[src/rtl/tdm_pkg.sv]
// -----------------------------------------------------------------------------
// tdm_pkg
// Shared types and helpers for the TDM demultiplexer (tdm_demux).
//   state_t    : framing state, HUNT (searching for frame sync) or RUN (locked)
//   NCH_MAX    : largest supported channel count
//   SLOT_W_MAX : slot index width that covers NCH_MAX channels
//   slot_next  : advance a slot index, wrapping to 0 after the last slot
// -----------------------------------------------------------------------------
package tdm_pkg;

    localparam int NCH_MAX    = 16;
    localparam int SLOT_W_MAX = $clog2(NCH_MAX);

    typedef enum logic [0:0] {
        HUNT = 1'b0,
        RUN  = 1'b1
    } state_t;

    // Next slot index for a frame of nch slots. Any index at or beyond the
    // last slot wraps to 0, so a corrupted counter recovers on its own.
    function automatic logic [SLOT_W_MAX-1:0] slot_next(
        input logic [SLOT_W_MAX-1:0] s,
        input logic [SLOT_W_MAX:0]   nch
    );
        logic [SLOT_W_MAX:0] s_inc;
        s_inc = {1'b0, s} + {{SLOT_W_MAX{1'b0}}, 1'b1};
        if (s_inc >= nch) begin
            return {SLOT_W_MAX{1'b0}};
        end else begin
            return s_inc[SLOT_W_MAX-1:0];
        end
    endfunction

endpackage

[src/rtl/tdm_demux_if.sv]
// -----------------------------------------------------------------------------
// tdm_demux_if
// Bundle of the muxed input stream and the demultiplexed channel outputs.
//   din        : W-bit muxed beat
//   din_valid  : din carries a beat this cycle
//   fsync      : beat is slot 0 (only meaningful with din_valid)
//   dout       : channel registers, channel k at dout[k*W +: W]
//   dout_valid : per-channel update strobe
//   frame_done : pulse when the last slot of a frame is captured
//   locked     : frame alignment established
//   sync_err   : pulse on a framing violation
// Modports: master = upstream source / observer, slave = the demultiplexer.
// -----------------------------------------------------------------------------
interface tdm_demux_if #(
    parameter int NCH = 2,
    parameter int W   = 1
);
    logic [W-1:0]     din;
    logic             din_valid;
    logic             fsync;
    logic [NCH*W-1:0] dout;
    logic [NCH-1:0]   dout_valid;
    logic             frame_done;
    logic             locked;
    logic             sync_err;

    modport master (
        output din, din_valid, fsync,
        input  dout, dout_valid, frame_done, locked, sync_err
    );

    modport slave (
        input  din, din_valid, fsync,
        output dout, dout_valid, frame_done, locked, sync_err
    );
endinterface

[src/rtl/tdm_slot_ctr.sv]
// -----------------------------------------------------------------------------
// tdm_slot_ctr
// Framing engine of the TDM demultiplexer: slot counter, HUNT/RUN state and
// frame-sync checks.
// Ports:
//   clk, rst_n  : clock, asynchronous active-low reset
//   din_valid   : a beat is presented this cycle
//   fsync       : the presented beat claims to be slot 0
//   slot        : channel index the current beat is steered to (combinational)
//   capture_en  : current beat is to be captured (combinational)
//   locked      : registered, high while in RUN
//   sync_err    : registered one-cycle pulse on a framing violation
//   frame_done  : registered one-cycle pulse when the last slot is captured
// -----------------------------------------------------------------------------
module tdm_slot_ctr
    import tdm_pkg::*;
#(
    parameter int NCH = 2,
    parameter int CW  = 1
) (
    input  logic          clk,
    input  logic          rst_n,
    input  logic          din_valid,
    input  logic          fsync,
    output logic [CW-1:0] slot,
    output logic          capture_en,
    output logic          locked,
    output logic          sync_err,
    output logic          frame_done
);

    localparam logic [SLOT_W_MAX:0] NCH_V     = (SLOT_W_MAX + 1)'(NCH);
    localparam logic [CW-1:0]       LAST_SLOT = CW'(NCH - 1);
    localparam logic [CW-1:0]       SLOT_ZERO = {CW{1'b0}};

    state_t        state_r,      state_nxt_s;
    logic [CW-1:0] slot_r,       slot_nxt_s;
    logic [CW-1:0] cap_slot_s;
    logic          capture_en_s;
    logic          sync_err_nxt_s;
    logic          frame_done_nxt_s;
    logic          locked_r;
    logic          sync_err_r;
    logic          frame_done_r;

    // Register state, slot counter and the framing status outputs
    always_ff @(posedge clk or negedge rst_n) begin
        if (!rst_n) begin
            state_r      <= HUNT;
            slot_r       <= SLOT_ZERO;
            locked_r     <= 1'b0;
            sync_err_r   <= 1'b0;
            frame_done_r <= 1'b0;
        end else begin
            state_r      <= state_nxt_s;
            slot_r       <= slot_nxt_s;
            locked_r     <= (state_nxt_s == RUN);
            sync_err_r   <= sync_err_nxt_s;
            frame_done_r <= frame_done_nxt_s;
        end
    end

    // Next-state, steering and framing checks; idle cycles change nothing
    always_comb begin
        state_nxt_s      = state_r;
        slot_nxt_s       = slot_r;
        cap_slot_s       = SLOT_ZERO;
        capture_en_s     = 1'b0;
        sync_err_nxt_s   = 1'b0;
        frame_done_nxt_s = 1'b0;
        if (din_valid) begin
            case (state_r)
                HUNT: begin
                    if (fsync) begin
                        capture_en_s = 1'b1;
                        cap_slot_s   = SLOT_ZERO;
                        slot_nxt_s   = CW'(slot_next({SLOT_W_MAX{1'b0}}, NCH_V));
                        state_nxt_s  = RUN;
                    end else begin
                        // Unaligned beats are discarded while hunting
                        slot_nxt_s = SLOT_ZERO;
                    end
                end
                RUN: begin
                    if (fsync && (slot_r != SLOT_ZERO)) begin
                        // Early sync: realign, treating this beat as slot 0
                        sync_err_nxt_s = 1'b1;
                        capture_en_s   = 1'b1;
                        cap_slot_s     = SLOT_ZERO;
                        slot_nxt_s     = CW'(slot_next({SLOT_W_MAX{1'b0}}, NCH_V));
                    end else if (!fsync && (slot_r == SLOT_ZERO)) begin
                        // Missing sync: alignment lost, drop beat and re-hunt
                        sync_err_nxt_s = 1'b1;
                        slot_nxt_s     = SLOT_ZERO;
                        state_nxt_s    = HUNT;
                    end else begin
                        capture_en_s     = 1'b1;
                        cap_slot_s       = slot_r;
                        slot_nxt_s       = CW'(slot_next(SLOT_W_MAX'(slot_r), NCH_V));
                        frame_done_nxt_s = (slot_r == LAST_SLOT);
                    end
                end
                default: begin
                    state_nxt_s = HUNT;
                    slot_nxt_s  = SLOT_ZERO;
                end
            endcase
        end else begin
            state_nxt_s = state_r;
        end
    end

    assign slot       = cap_slot_s;
    assign capture_en = capture_en_s;
    assign locked     = locked_r;
    assign sync_err   = sync_err_r;
    assign frame_done = frame_done_r;

endmodule

[src/rtl/tdm_demux.sv]
// -----------------------------------------------------------------------------
// tdm_demux
// 1-to-NCH time-division demultiplexer. Serial W-bit beats, with a frame
// sync on slot 0, are steered into per-channel registers.
// Ports:
//   clk, rst_n : rising-edge clock, asynchronous active-low reset
//   bus        : tdm_demux_if.slave (din/din_valid/fsync in; dout,
//                dout_valid, frame_done, locked, sync_err out, all registered)
// Build option:
//   TDM_DEMUX_FRAME_LATCH_EN : beats are collected in shadow registers and
//   dout is updated all at once when a frame completes, so a frame aborted
//   by a framing error never reaches dout. Undefined: each channel updates
//   as soon as its beat arrives and no shadows exist.
// -----------------------------------------------------------------------------
module tdm_demux
    import tdm_pkg::*;
#(
    parameter int NCH = 2,
    parameter int W   = 1
) (
    input  logic       clk,
    input  logic       rst_n,
    tdm_demux_if.slave bus
);

    localparam int CW = (NCH > 1) ? $clog2(NCH) : 1;

    logic [CW-1:0]    slot_s;
    logic             capture_en_s;
    logic             locked_s;
    logic             sync_err_s;
    logic             frame_done_s;
    logic [NCH*W-1:0] dout_r,  dout_nxt_s;
    logic [NCH-1:0]   dv_r,    dv_nxt_s;

    tdm_slot_ctr #(
        .NCH (NCH),
        .CW  (CW)
    ) u_slot_ctr (
        .clk        (clk),
        .rst_n      (rst_n),
        .din_valid  (bus.din_valid),
        .fsync      (bus.fsync),
        .slot       (slot_s),
        .capture_en (capture_en_s),
        .locked     (locked_s),
        .sync_err   (sync_err_s),
        .frame_done (frame_done_s)
    );

`ifdef TDM_DEMUX_FRAME_LATCH_EN
    logic [NCH*W-1:0] shadow_r, shadow_nxt_s;
    logic             frame_end_s;

    // Collect beats in the shadows; publish the whole frame on its last beat
    always_comb begin
        shadow_nxt_s = shadow_r;
        for (int k = 0; k < NCH; k++) begin
            if (capture_en_s && (slot_s == CW'(k))) begin
                shadow_nxt_s[k*W +: W] = bus.din;
            end else begin
                shadow_nxt_s[k*W +: W] = shadow_r[k*W +: W];
            end
        end
        // A realign always steers to slot 0, so it can never end a frame
        frame_end_s = capture_en_s && (slot_s == CW'(NCH - 1));
        if (frame_end_s) begin
            dout_nxt_s = shadow_nxt_s;
            dv_nxt_s   = {NCH{1'b1}};
        end else begin
            dout_nxt_s = dout_r;
            dv_nxt_s   = {NCH{1'b0}};
        end
    end

    // Shadow register bank
    always_ff @(posedge clk or negedge rst_n) begin
        if (!rst_n) begin
            shadow_r <= {(NCH*W){1'b0}};
        end else begin
            shadow_r <= shadow_nxt_s;
        end
    end
`else
    // Steer the accepted beat straight into its channel and flag that channel
    always_comb begin
        dout_nxt_s = dout_r;
        dv_nxt_s   = {NCH{1'b0}};
        for (int k = 0; k < NCH; k++) begin
            if (capture_en_s && (slot_s == CW'(k))) begin
                dout_nxt_s[k*W +: W] = bus.din;
                dv_nxt_s[k]          = 1'b1;
            end else begin
                dv_nxt_s[k] = 1'b0;
            end
        end
    end
`endif

    // Channel output registers and their update strobes
    always_ff @(posedge clk or negedge rst_n) begin
        if (!rst_n) begin
            dout_r <= {(NCH*W){1'b0}};
            dv_r   <= {NCH{1'b0}};
        end else begin
            dout_r <= dout_nxt_s;
            dv_r   <= dv_nxt_s;
        end
    end

    assign bus.dout       = dout_r;
    assign bus.dout_valid = dv_r;
    assign bus.frame_done = frame_done_s;
    assign bus.locked     = locked_s;
    assign bus.sync_err   = sync_err_s;

endmodule

[src/flat_wrapper.sv]
// flat-port wrapper written by rule: the top's interface ports become plain ports
module tdm_demux_flat import tdm_pkg::*;
#(
    parameter int NCH = 2,
    parameter int W   = 1
)
  (clk, rst_n, bus_din, bus_din_valid, bus_fsync, bus_dout, bus_dout_valid, bus_frame_done, bus_locked, bus_sync_err);
  tdm_demux_if #(.NCH(NCH), .W(W)) bus_i ();
  input  logic clk;
  input  logic rst_n;
  input wire logic [$bits(bus_i.din)-1:0] bus_din;
  input wire logic [$bits(bus_i.din_valid)-1:0] bus_din_valid;
  input wire logic [$bits(bus_i.fsync)-1:0] bus_fsync;
  output wire logic [$bits(bus_i.dout)-1:0] bus_dout;
  output wire logic [$bits(bus_i.dout_valid)-1:0] bus_dout_valid;
  output wire logic [$bits(bus_i.frame_done)-1:0] bus_frame_done;
  output wire logic [$bits(bus_i.locked)-1:0] bus_locked;
  output wire logic [$bits(bus_i.sync_err)-1:0] bus_sync_err;
  assign bus_i.din = bus_din;
  assign bus_i.din_valid = bus_din_valid;
  assign bus_i.fsync = bus_fsync;
  assign bus_dout = bus_i.dout;
  assign bus_dout_valid = bus_i.dout_valid;
  assign bus_frame_done = bus_i.frame_done;
  assign bus_locked = bus_i.locked;
  assign bus_sync_err = bus_i.sync_err;
  tdm_demux #(.NCH(NCH), .W(W)) u_core (.clk(clk), .rst_n(rst_n), .bus(bus_i));
endmodule
[config.mk]
export PLATFORM = asap7
export DESIGN_NAME = tdm_demux_flat
export DESIGN_NICKNAME = d
export VERILOG_FILES = /design/src/rtl/tdm_pkg.sv /design/src/rtl/tdm_demux_if.sv /design/src/rtl/tdm_slot_ctr.sv /design/src/rtl/tdm_demux.sv /design/src/flat_wrapper.sv
export SDC_FILE = /design/constraint.sdc
export NUM_CORES = 1
export LEC_CHECK = 0
export BUFFER_PORTS_ARGS = -buffer_cell BUFx4_ASAP7_75t_R
export CORE_AREA = 1 1 5.1 5.3
export CORNER = TC
export DETAILED_ROUTE_END_ITERATION = 12
export DIE_AREA = 0 0 6.1 6.3
export PLACE_DENSITY_LB_ADDON = 0.25
export SLEW_MARGIN = 20
export SYNTH_ARGS = -nofsm -noshare
export SYNTH_HDL_FRONTEND = slang
export SYNTH_SLANG_ARGS = --single-unit
[constraint.sdc]
# times in ps, capacitances in fF
create_clock -name clk -period 220 [get_ports clk]
set_input_delay 66 -clock clk [delete_from_list [all_inputs] [get_ports clk]]
set_output_delay 66 -clock clk [all_outputs]
set_load 1 [all_outputs]
# After elaboration in Yosys (flattened, before gate mapping)
# Index checks and enable logic that the tools add are counted.
# classes
n_addsub	1
order_cmp	1
muxes	21
bitwise	3
n_reduce_logical	5
# ops
op	n
$mux 1	18
$pmux 1 s2	3
$logic_and 1x1->1	4
$not 1->1	3
$add 1x1->2 const B	1
$ge 2x2->1 const B	1
$logic_not 1->1	1
# word_totals
reg_bits	8
output_inout_bits	7
wordCells	38

# Logic depth before layout (Yosys ltp)
# Gate-level depths: netlist of the first run.
# logic_depth
depth_word	9
mapped_depth	4

# Hierarchy
# Synthesis of the first run repeated with hierarchy kept, for this count alone.
# unflattened
cells_unflattened	35
area_unflattened_um2	5.205
# by_module_without_submodules
module	n_inst	cells_each	area_per_inst_um2	seq_area_each_um2
tdm_slot_ctr	1	19	2.756	1.516
tdm_demux	1	16	2.449	1.516

# Worst setup path before layout of the first run
# No wires, ideal clock.
# synth_timing
path_type	register to register
startpoint	reg u_core.u_slot_ctr.slot_r
endpoint	reg u_core.dout_r[1], in the netlist u_core.bus.dout[1]
setup_time_ps	18.8
arrival_time_ps	142.6
required_ps	201.2
setup_slack_ps	58.7
stages_incl_launch_ff	4
n_path_buf	0
synth_period_minus_slack_ps	161.3
cell_sequence	DFFASRHQNx1 INVx3 AND4x2 OA21x2
# synth_via
elab_chain_cells	7
elab_cells_between_ends	12
cone_classes	8 x mux; 1 x bitwise; 3 x reduce/logical
# synth_lines
item	line_no	source
start: declaration	tdm_slot_ctr.sv:37	logic [CW-1:0] slot_r, slot_nxt_s;
start signal: assignment	tdm_slot_ctr.sv:56	slot_r <= slot_nxt_s;
$not 1->1	tdm_slot_ctr.sv:91	end else if (!fsync && (slot_r == SLOT_ZERO)) begin
$logic_and 1x1->1	tdm_slot_ctr.sv:91	
$mux 1	tdm_slot_ctr.sv:91	
$mux 1	tdm_slot_ctr.sv:85	if (fsync && (slot_r != SLOT_ZERO)) begin
$pmux 1 s2	tdm_slot_ctr.sv:72	case (state_r)
$mux 1	tdm_slot_ctr.sv:71	if (din_valid) begin
$logic_and 1x1->1 (*)	tdm_demux.sv:90	if (capture_en_s && (slot_s == CW'(k))) begin
end signal: assignment	tdm_demux.sv:103	dout_r <= {(NCH*W){1'b0}};
end signal: assignment	tdm_demux.sv:106	dout_r <= dout_nxt_s;
end: declaration	tdm_demux.sv:33	logic [NCH*W-1:0] dout_r, dout_nxt_s;
# Mark *: on every way between the ends. The rest lies on a longest branch, timed or not.
# A chain may end at the register's enable or synchronous reset.

# Worst setup path in the final report of the first run
# layout_timing
startpoint	reg u_core.u_slot_ctr.locked_r, in the netlist u_core.u_slot_ctr.locked
endpoint	out bus_locked
# layout_rtl
item	line_no	source
start: declaration	tdm_slot_ctr.sv:42	logic locked_r;
start signal: assignment	tdm_slot_ctr.sv:57	locked_r <= (state_nxt_s == RUN);
end: declaration	flat_wrapper.sv:17	output wire logic [$bits(bus_i.locked)-1:0] bus_locked;
# No word-level cell between the ends.

==> results of run 1 <==
worst max-delay path, delay by kind of cell (launching register included):
kind	cells	cell delay [ps]
flip-flops	1	74
buffers and inverters	2	39
worst max-delay path by stage:
stage | from | end | slack (ps) | depth (start not counted)
5_1_grt | u_core.u_slot_ctr.locked | bus_locked | 0.6 | 2
3_3_place_gp | bus_fsync | u_core.bus.dout[1] | 42 | 4
2_1_floorplan | u_core.u_slot_ctr.slot_r | u_core.bus.dout[1] | 59 | 3
3_5_place_dp | bus_fsync | u_core.bus.dout[1] | 42 | 4
6_report | u_core.u_slot_ctr.locked | bus_locked | 4 | 2
4_1_cts | u_core.u_slot_ctr.locked | bus_locked | 4 | 2
registers in the layout, indices dropped and copies added, names as in the netlist:
name,flops
u_core.bus.dout_valid,2
u_core.u_slot_ctr.slot_r,1
u_core.u_slot_ctr.sync_err,1
u_core.bus.dout,2
u_core.u_slot_ctr.locked,1
metal layers:
metal  wire length [um]  share of wire, %  track usage, %
M2                   25                38            4.78
M4                   12                18            2.64
M6                    0                 0               0
M5                    0                 0            1.31
M7                    0                 0               0
M3                   26                40            3.66
final cells by class:
class                           count  area share [%]
Sequential cell                     7            37.7
Timing Repair Buffer               11            15.9
Inverter                            9            7.25
Tap cell                           30            12.4
Tie cell                            7            4.35
Multi-Input combinational cell     12            18.2
Clock buffer                        4            4.14
cell usage in the layout (no fill, tap or decap):
master       instances
BUFx4               11
DFFASRHQNx1          7
TIEHIx1              7
INVx1                6
BUFx2                4
INVx3                2
NAND2x1              2
OA21x2               2
AO21x1               2
INVx5                1
XOR2x2               1
AND3x2               1
AND2x4               1
NOR2x1               1
AND4x2               1
OR5x1                1
power by group through the flow:
| stage | Combinational (mW) | Clock, mW | Sequential, mW |
|---|---|---|---|
| final | 0.0244 | 0.0315 | 0.0385 |
| after floorplan | 0.0141 | 0 | 0.0389 |
| after global placement | 0.0246 | 0 | 0.0392 |
| after detailed placement | 0.0246 | 0 | 0.0392 |
| after global routing | 0.0258 | 0.0332 | 0.0387 |
| after CTS | 0.0247 | 0.0318 | 0.0386 |
kinds of logic after synthesis:
| kind of cell | Yosys count | synth area share [%] |
|---|---|---|
| buffers and inverters | 11 | 15.5 |
| AND/OR/NAND/NOR | 7 | 15.8 |
| XOR/XNOR | 1 | 3.41 |
| other | 1 | 0.929 |
| flip-flops | 7 | 56.3 |
| AO/OA/AOI/OAI | 4 | 8.05 |
per-stage QoR:
stage                     setup slack [ps]  hold slack, ps  util, %  cell area, um^2
final                                 4.18            25.8     42.9             7.04
after global routing                 0.551            25.0     42.9             7.04
after CTS                             3.59            25.6     42.9             7.04
after detailed placement              42.1            67.0     41.2             6.75
after global placement                42.2            67.0     41.2             6.75
after floorplan                       58.7            44.8        -             4.97
==> impl_metrics.tcl, run 1 <==
set metrics [dict create \
    power.total_mw 0.0944 \
    die_x_um 6.10 \
    async_reset_ff_share_pct 100 \
    grt_pass1_vias 286 \
    place_inst 76 \
    worst_ir_drop_vdd_v 0.00255 \
    cp-start-kind "flip-flop" \
    ios 12 \
    yosys.area.top_type "DFFASRHQNx1" \
    cp_max_fo 4 \
    die_h_um 6.30 \
    relSlewSlack_pct 82.2 \
    cts-htree-levels 1 \
    wirelength_um 65 \
    r2r-end "u_core.bus.dout[1]" \
    required_ps 154 \
    pwr-share-clk_pct 33.4 \
    fin_setup_tns_ps 0 \
    final_antenna_net_count 0 \
    fillers 100 \
    worst_pin_slew_ps 57.0 \
    cts_num_sinks 7 \
    rows 15 \
    leakagePower_nw 4.61 \
    worst-endpoint-arrival_ps 150 \
    p_per_area_nw_per_um2 13400 \
    power.internal_mw 0.0683 \
    multi_input_area_um2 1.28 \
    synth-seq-cells 7 \
    final_cell_count_no_fill 80 \
    fmax_mhz 4630 \
    p_switching_mw 0.0261 \
    tritoncts "done" \
    clk_latency_ps 36 \
    crit_path_top_delay_cell "DFFASRHQNx1" \
    drive_gt1_share_pct 48.0 \
    synthMostInstantiatedCell "DFFASRHQNx1" \
    reg2reg_slack_ps 52 \
    drv_slew 0 \
    maxCapViolations 0 \
    synthTopCellsByArea "DFFASRHQNx1 (56%), INVx1 (5.6%), OA21x2 (4.3%)" \
    outcome "complete, no violations" \
    syn_area_per_cell_um2 0.152 \
    synthCells 31 \
    hold_viol 0 \
    rsz0062_at_grt "false" \
    port_buffers 11 \
    cts-root-buf "BUFx2" \
    avgViaCountPerCell 3.61 \
    grt_max_degree 8 \
    clk_pin_slew_ps 15 \
    reg2reg_depth 3 \
    first_pass_iters 2 \
    worstHoldPathType "in2async" \
    min_period_ps 216 \
    yosys_most_used_dff "DFFASRHQNx1" \
    fin_nets 56 \
    power_frac_comb_pct 25.8 \
    cts_post_setup_buffers_inserted 0 \
    antennaDiodeCount 0 \
    synth_common_cells "DFFASRHQNx1 (7), INVx1 (6)" \
    regArea_um2 2.65 \
    reg2reg_from "u_core.u_slot_ctr.slot_r" \
    drt_iter0_drc 1 \
    grt_use_total_pct 2.43 \
    area_delta_synth_final_pct 49.5 \
    vias 289 \
    holdBufCountCts 0 \
    setup_violations 0 \
    overflow 0 \
    crit_path_end_kind "primary output" \
    path_cells "INVx5 > BUFx4" \
    initial_core_util_pct 28.7 \
    swShare_pct 27.6 \
    tritoncts.num_buffers 3 \
    synth_top_area_share_pct 56.3 \
    power_frac_seq_pct 40.8 \
    dp_hpwl_um 54.3 \
    yosysWarnings 1 \
    ys_types 16 \
    finalCritPeriodShare_pct 98.1 \
    synth_seq_area_share_pct 56.3 \
    die_area_um2 38.4 \
    grt_pass1_wl_um 112 \
    slowest_delay_ps 74 \
    drc 0 \
    core-area_um2 16.4 \
    wl_per_cell_um 0.813 \
    cts_resized 0 \
    skew_ps 1.82 \
    crit_type "reg2out" \
    clk_path_buf_depth 2 \
    gp_congestion 0.458 \
    netlist_area_um2 4.71 \
]
Power figures use the tool's default switching activity.
==> inputs of run 2 (changes only) <==
--- a/config.mk
+++ b/config.mk
@@ -6,6 +6,8 @@
 export NUM_CORES = 1
 export LEC_CHECK = 0
 export BUFFER_PORTS_ARGS = -buffer_cell BUFx4_ASAP7_75t_R
+export CELL_PAD_IN_SITES_DETAIL_PLACEMENT = 1
+export CELL_PAD_IN_SITES_GLOBAL_PLACEMENT = 2
 export CORE_AREA = 1 1 5.1 5.3
 export CORNER = TC
 export DETAILED_ROUTE_END_ITERATION = 12
==> impl_metrics.tcl, run 2 (synthesized netlist as in run 1, its figures left out) <==
set metrics [dict create \
    fin_setup_tns_ps 0 \
    clk_pin_slew_ps 15 \
    hold_viol 0 \
    area_delta_synth_final_pct 49.9 \
    avgViaCountPerCell 3.76 \
    die_h_um 6.30 \
    power.total_mw 0.0950 \
    fillers 113 \
    cts_resized 0 \
    cts-htree-levels 1 \
    die_x_um 6.10 \
    initial_core_util_pct 28.7 \
    outcome "complete, no violations" \
    drc 0 \
    grt_use_total_pct 2.87 \
    rows 15 \
    grt_pass1_wl_um 127 \
    fmax_mhz 4730 \
    worst-endpoint-arrival_ps 145 \
    core-area_um2 16.4 \
    wl_per_cell_um 0.975 \
    relSlewSlack_pct 81.8 \
    dp_hpwl_um 66.9 \
    tritoncts.num_buffers 3 \
    final_common_cell "BUFx4" \
    leakagePower_nw 4.63 \
    cp-start-kind "flip-flop" \
    crit_type "reg2out" \
    p_per_area_nw_per_um2 13500 \
    die_area_um2 38.4 \
    mostFrequentLayoutCells "BUFx4 (10), DFFASRHQNx1 (7), TIEHIx1 (7), INVx1 (6), BUFx2 (4)" \
    skew_ps 1.76 \
    wirelength_um 78 \
    setup_violations 0 \
    required_ps 154 \
    cts-root-buf "BUFx2" \
    holdBufCountCts 0 \
    finalCritPeriodShare_pct 96.1 \
    fin_nets 56 \
    cts_post_setup_buffers_inserted 0 \
    cp_max_fo 4 \
    clk_path_buf_depth 2 \
    worst_ir_drop_vdd_v 0.00236 \
    grt_pass1_vias 314 \
    antennaDiodeCount 0 \
    drv_slew 0 \
    min_period_ps 211 \
    worstHoldPathType "in2async" \
    final_antenna_net_count 0 \
    drive_gt1_share_pct 48.0 \
    cts_num_sinks 7 \
    overflow 0 \
    worst_pin_slew_ps 58.2 \
    crit_path_end_kind "primary output" \
    ios 12 \
    gp_congestion 0.458 \
    rsz0062_at_grt "false" \
    clk_latency_ps 37 \
    first_pass_iters 2 \
    grt_max_degree 8 \
    port_buffers 11 \
    maxCapViolations 0 \
    tritoncts "done" \
    vias 301 \
    drt_iter0_drc 11 \
]
==> run 2: metrics by stage <==
stage	util (%)	std cells	hold slack, ps	area, um^2	setup WS (ps)
2_1_floorplan	-	37	44.8	4.97	58.7
3_3_place_gp	41.2	76	67.0	6.75	42.5
3_5_place_dp	41.2	76	67.2	6.75	41.7
4_1_cts	42.9	80	25.4	7.04	1.57
5_1_grt	43.0	80	24.8	7.06	3.98
6_report	43.0	80	25.5	7.06	8.63
==> run 2: cell type report <==
| type | instances | area, um^2 | area share [%] |
|---|---|---|---|
| clock buffers | 4 | 0.292 | 4.13 |
| inverters | 9 | 0.510 | 7.23 |
| multi-input cells | 12 | 1.28 | 18.2 |
| flip-flops and latches | 7 | 2.65 | 37.6 |
| well taps | 30 | 0.875 | 12.4 |
| tie cells | 7 | 0.306 | 4.34 |
| repair buffers | 11 | 1.14 | 16.1 |
==> run 2: critical path: stages, from the launching register on <==
cell and delay [ps]:
DFFASRHQNx1 74, INVx5 15, BUFx4f 19
==> run 2: metal layers <==
metal  vias up  global-route usage (%)  routed length, um
M1         121                       -                  -
M4           7                    2.64                 10
M3          16                    4.96                 37
M6           0                       0                  0
M7           -                       0                  0
M5           0                    2.18                  3
M2         157                    4.66                 27
==> run 2: final timing paths <==
kind,slack [ps],start,depth (start not counted),endpoint
max in group asynchronous,180,rst_n,1,u_core.bus.dout[0]
hold reg to reg,72,u_core.bus.dout[1],2,u_core.bus.dout[1]
min in group clk,59,bus_din,2,u_core.bus.dout[0]
setup / recovery,9,u_core.u_slot_ctr.locked,2,bus_locked
hold / removal,26,rst_n,1,u_core.u_slot_ctr.sync_err
setup reg to reg,51,u_core.u_slot_ctr.slot_r,3,u_core.bus.dout[1]
==> run 2: where the power goes <==
part | leakage [nW] | internal (mW) | switching, mW
Sequential | 1.20 | 0.0353 | 0.00329
Combinational | 3.16 | 0.0148 | 0.00990
Clock | 0.273 | 0.0183 | 0.0134
==> inputs of run 3 (changes only) <==
--- a/config.mk
+++ b/config.mk
@@ -5,13 +5,14 @@
 export SDC_FILE = /design/constraint.sdc
 export NUM_CORES = 1
 export LEC_CHECK = 0
+export ABC_AREA = 1
 export BUFFER_PORTS_ARGS = -buffer_cell BUFx4_ASAP7_75t_R
 export CELL_PAD_IN_SITES_DETAIL_PLACEMENT = 1
 export CELL_PAD_IN_SITES_GLOBAL_PLACEMENT = 2
-export CORE_AREA = 1 1 5.1 5.3
+export CORE_MARGIN = 1
+export CORE_UTILIZATION = 30
 export CORNER = TC
 export DETAILED_ROUTE_END_ITERATION = 12
-export DIE_AREA = 0 0 6.1 6.3
 export PLACE_DENSITY_LB_ADDON = 0.25
 export SLEW_MARGIN = 20
 export SYNTH_ARGS = -nofsm -noshare
==> impl_metrics.tcl, run 3 <==
set metrics [dict create \
    drc 0 \
    die_area_um2 36.2 \
    antennaDiodeCount 0 \
    finalCritPeriodShare_pct 95.8 \
    final_antenna_net_count 0 \
    cts-htree-levels 1 \
    reg2reg_from "u_core.u_slot_ctr.slot_r" \
    hold_viol 0 \
    r2r-end "u_core.u_slot_ctr.sync_err" \
    port_buffers 11 \
    crit_type "reg2out" \
    critPathTopFamily "flip-flops" \
    initial_core_util_pct 32.5 \
    skew_ps 2.27 \
    gp_congestion 0.480 \
    vias 331 \
    relSlewSlack_pct 80.2 \
    worst_pin_slew_ps 63.2 \
    tritoncts.num_buffers 3 \
    whs_ps 25.1 \
    core-area_um2 14.9 \
    clk_path_buf_depth 2 \
    netlist_area_um2 4.84 \
    leakagePower_nw 4.71 \
    holdBufCountCts 0 \
    yosys.area.top_type "DFFASRHQNx1" \
    final_common_cell "BUFx4" \
    slowest_delay_ps 65 \
    power.total_mw 0.0955 \
    setup_violations 0 \
    mostFrequentLayoutCells "BUFx4 (11), DFFASRHQNx1 (7), TIEHIx1 (7), INVx1 (6), NAND2x1 (5)" \
    rows 14 \
    grt_pass1_vias 369 \
    wl_per_cell_um 1.11 \
    outcome "complete, no violations" \
    min_period_ps 211 \
    ys_types 15 \
    crit_path_top_delay_cell "DFFASRHQNx1" \
    grt_use_total_pct 3.71 \
    async_reset_ff_share_pct 100 \
    cp-start-kind "flip-flop" \
    required_ps 154 \
    tritoncts "done" \
    synthCells 33 \
    grt_max_degree 8 \
    path_cells "INVx2 > BUFx4" \
    layout_setup_ws_ps 9.27 \
    worst_ir_drop_vdd_v 0.00201 \
    worstHoldPathType "in2async" \
    clk_latency_ps 37 \
    fin_nets 60 \
    synthTopCellsByArea "DFFASRHQNx1 (55%), NAND2x1 (9.0%), INVx1 (5.4%)" \
    cp_max_fo 3 \
    die_h_um 6.02 \
    syn_area_per_cell_um2 0.147 \
    fin_setup_tns_ps 0 \
    first_pass_iters 1 \
    synth_seq_area_share_pct 54.8 \
    wirelength_um 91 \
    yosys_most_used_dff "DFFASRHQNx1" \
    overflow 0 \
    yosysWarnings 1 \
    fmax_mhz 4750 \
    reg2reg_depth 3 \
    rsz0062_at_grt "false" \
    synth-seq-cells 7 \
    ios 12 \
    synth_top_area_share_pct 54.8 \
    crit_buf_inv 2 \
    reg2reg_slack_ps 54 \
    synthMostInstantiatedCell "DFFASRHQNx1" \
    worst-endpoint-arrival_ps 145 \
    clk_pin_slew_ps 16 \
    drive_gt1_share_pct 44.4 \
    p_per_area_nw_per_um2 13000 \
    die_x_um 6.02 \
    avgViaCountPerCell 4.04 \
    final_cell_count_no_fill 82 \
    grt_pass1_wl_um 153 \
    area_delta_synth_final_pct 51.8 \
    dp_hpwl_um 81.2 \
    dp_slack_ps 45.6 \
    crit_path_end_kind "primary output" \
    fillers 107 \
    place_inst 77 \
    cts-root-buf "BUFx2" \
    drt_iter0_drc 0 \
    maxCapViolations 0 \
    synth_common_cells "DFFASRHQNx1 (7), INVx1 (6), NAND2x1 (5)" \
    cts_num_sinks 7 \
    drv_slew 0 \
]
## run 3: area by class of cell
class / count / area (um^2) / area share [%]
Clock buffer: 4 / 0.292 / 3.97
Inverter: 9 / 0.467 / 6.35
Multi-Input combinational cell: 15 / 1.60 / 21.8
Sequential cell: 7 / 2.65 / 36.1
Tap cell: 28 / 0.816 / 11.1
Tie cell: 7 / 0.306 / 4.17
Timing Repair Buffer: 12 / 1.21 / 16.5
## run 3: metrics by stage
stage | utilization, % | instance area [um^2]
floorplan | - | 5.10
global placement | 46.8 | 6.97
detailed placement | 46.8 | 6.97
CTS | 48.7 | 7.26
global route | 49.3 | 7.35
finish | 49.3 | 7.35
## run 3: repair_timing
| item | in CTS | in global routing |
|---|---|---|
| setup buffers | 0 | 1 |
| setup endpoints to repair | 0 | 1 |
| resized for setup | 0 | 0 |
| endpoints found under the hold margin | 0 | 0 |
## run 3: power by group
group	switching [mW]	internal (mW)	total, mW
Sequential	0.00287	0.0342	0.0370
Combinational	0.0127	0.0137	0.0263
Clock	0.0138	0.0183	0.0321
Total	0.0293	0.0661	0.0955
## run 3: worst max path at each step
stage | endpoint | slack (ps) | cells after the start | from
5_1_grt | bus_locked | 4 | 2 | u_core.u_slot_ctr.locked
4_1_cts | bus_locked | 5 | 2 | u_core.u_slot_ctr.locked
2_1_floorplan | u_core.u_slot_ctr.sync_err | 64 | 3 | u_core.u_slot_ctr.slot_r
3_5_place_dp | u_core.u_slot_ctr.sync_err | 46 | 4 | bus_din_valid
6_report | bus_locked | 9 | 2 | u_core.u_slot_ctr.locked
3_3_place_gp | u_core.u_slot_ctr.sync_err | 50 | 4 | bus_din_valid
## run 3: routing by layer
metal | vias to the layer above | track usage (%) | wire length [um]
M3 | 20 | 8.04 | 48
M5 | 0 | 2.36 | 4
M1 | 128 | - | -
M2 | 176 | 5.25 | 26
M4 | 7 | 2.53 | 11
M6 | 0 | 0 | 0
M7 | - | 0 | 0
## run 3: cells by family (layout without fill, tap and decap cells)
family,after synthesis,count (layout),share of synthesized area [%]
AO/OA/AOI/OAI,4,4,9.04
buffers and inverters,10,25,11.1
AND/OR/NAND/NOR,11,11,24.1
flip-flops,7,7,54.8
other,1,7,0.904
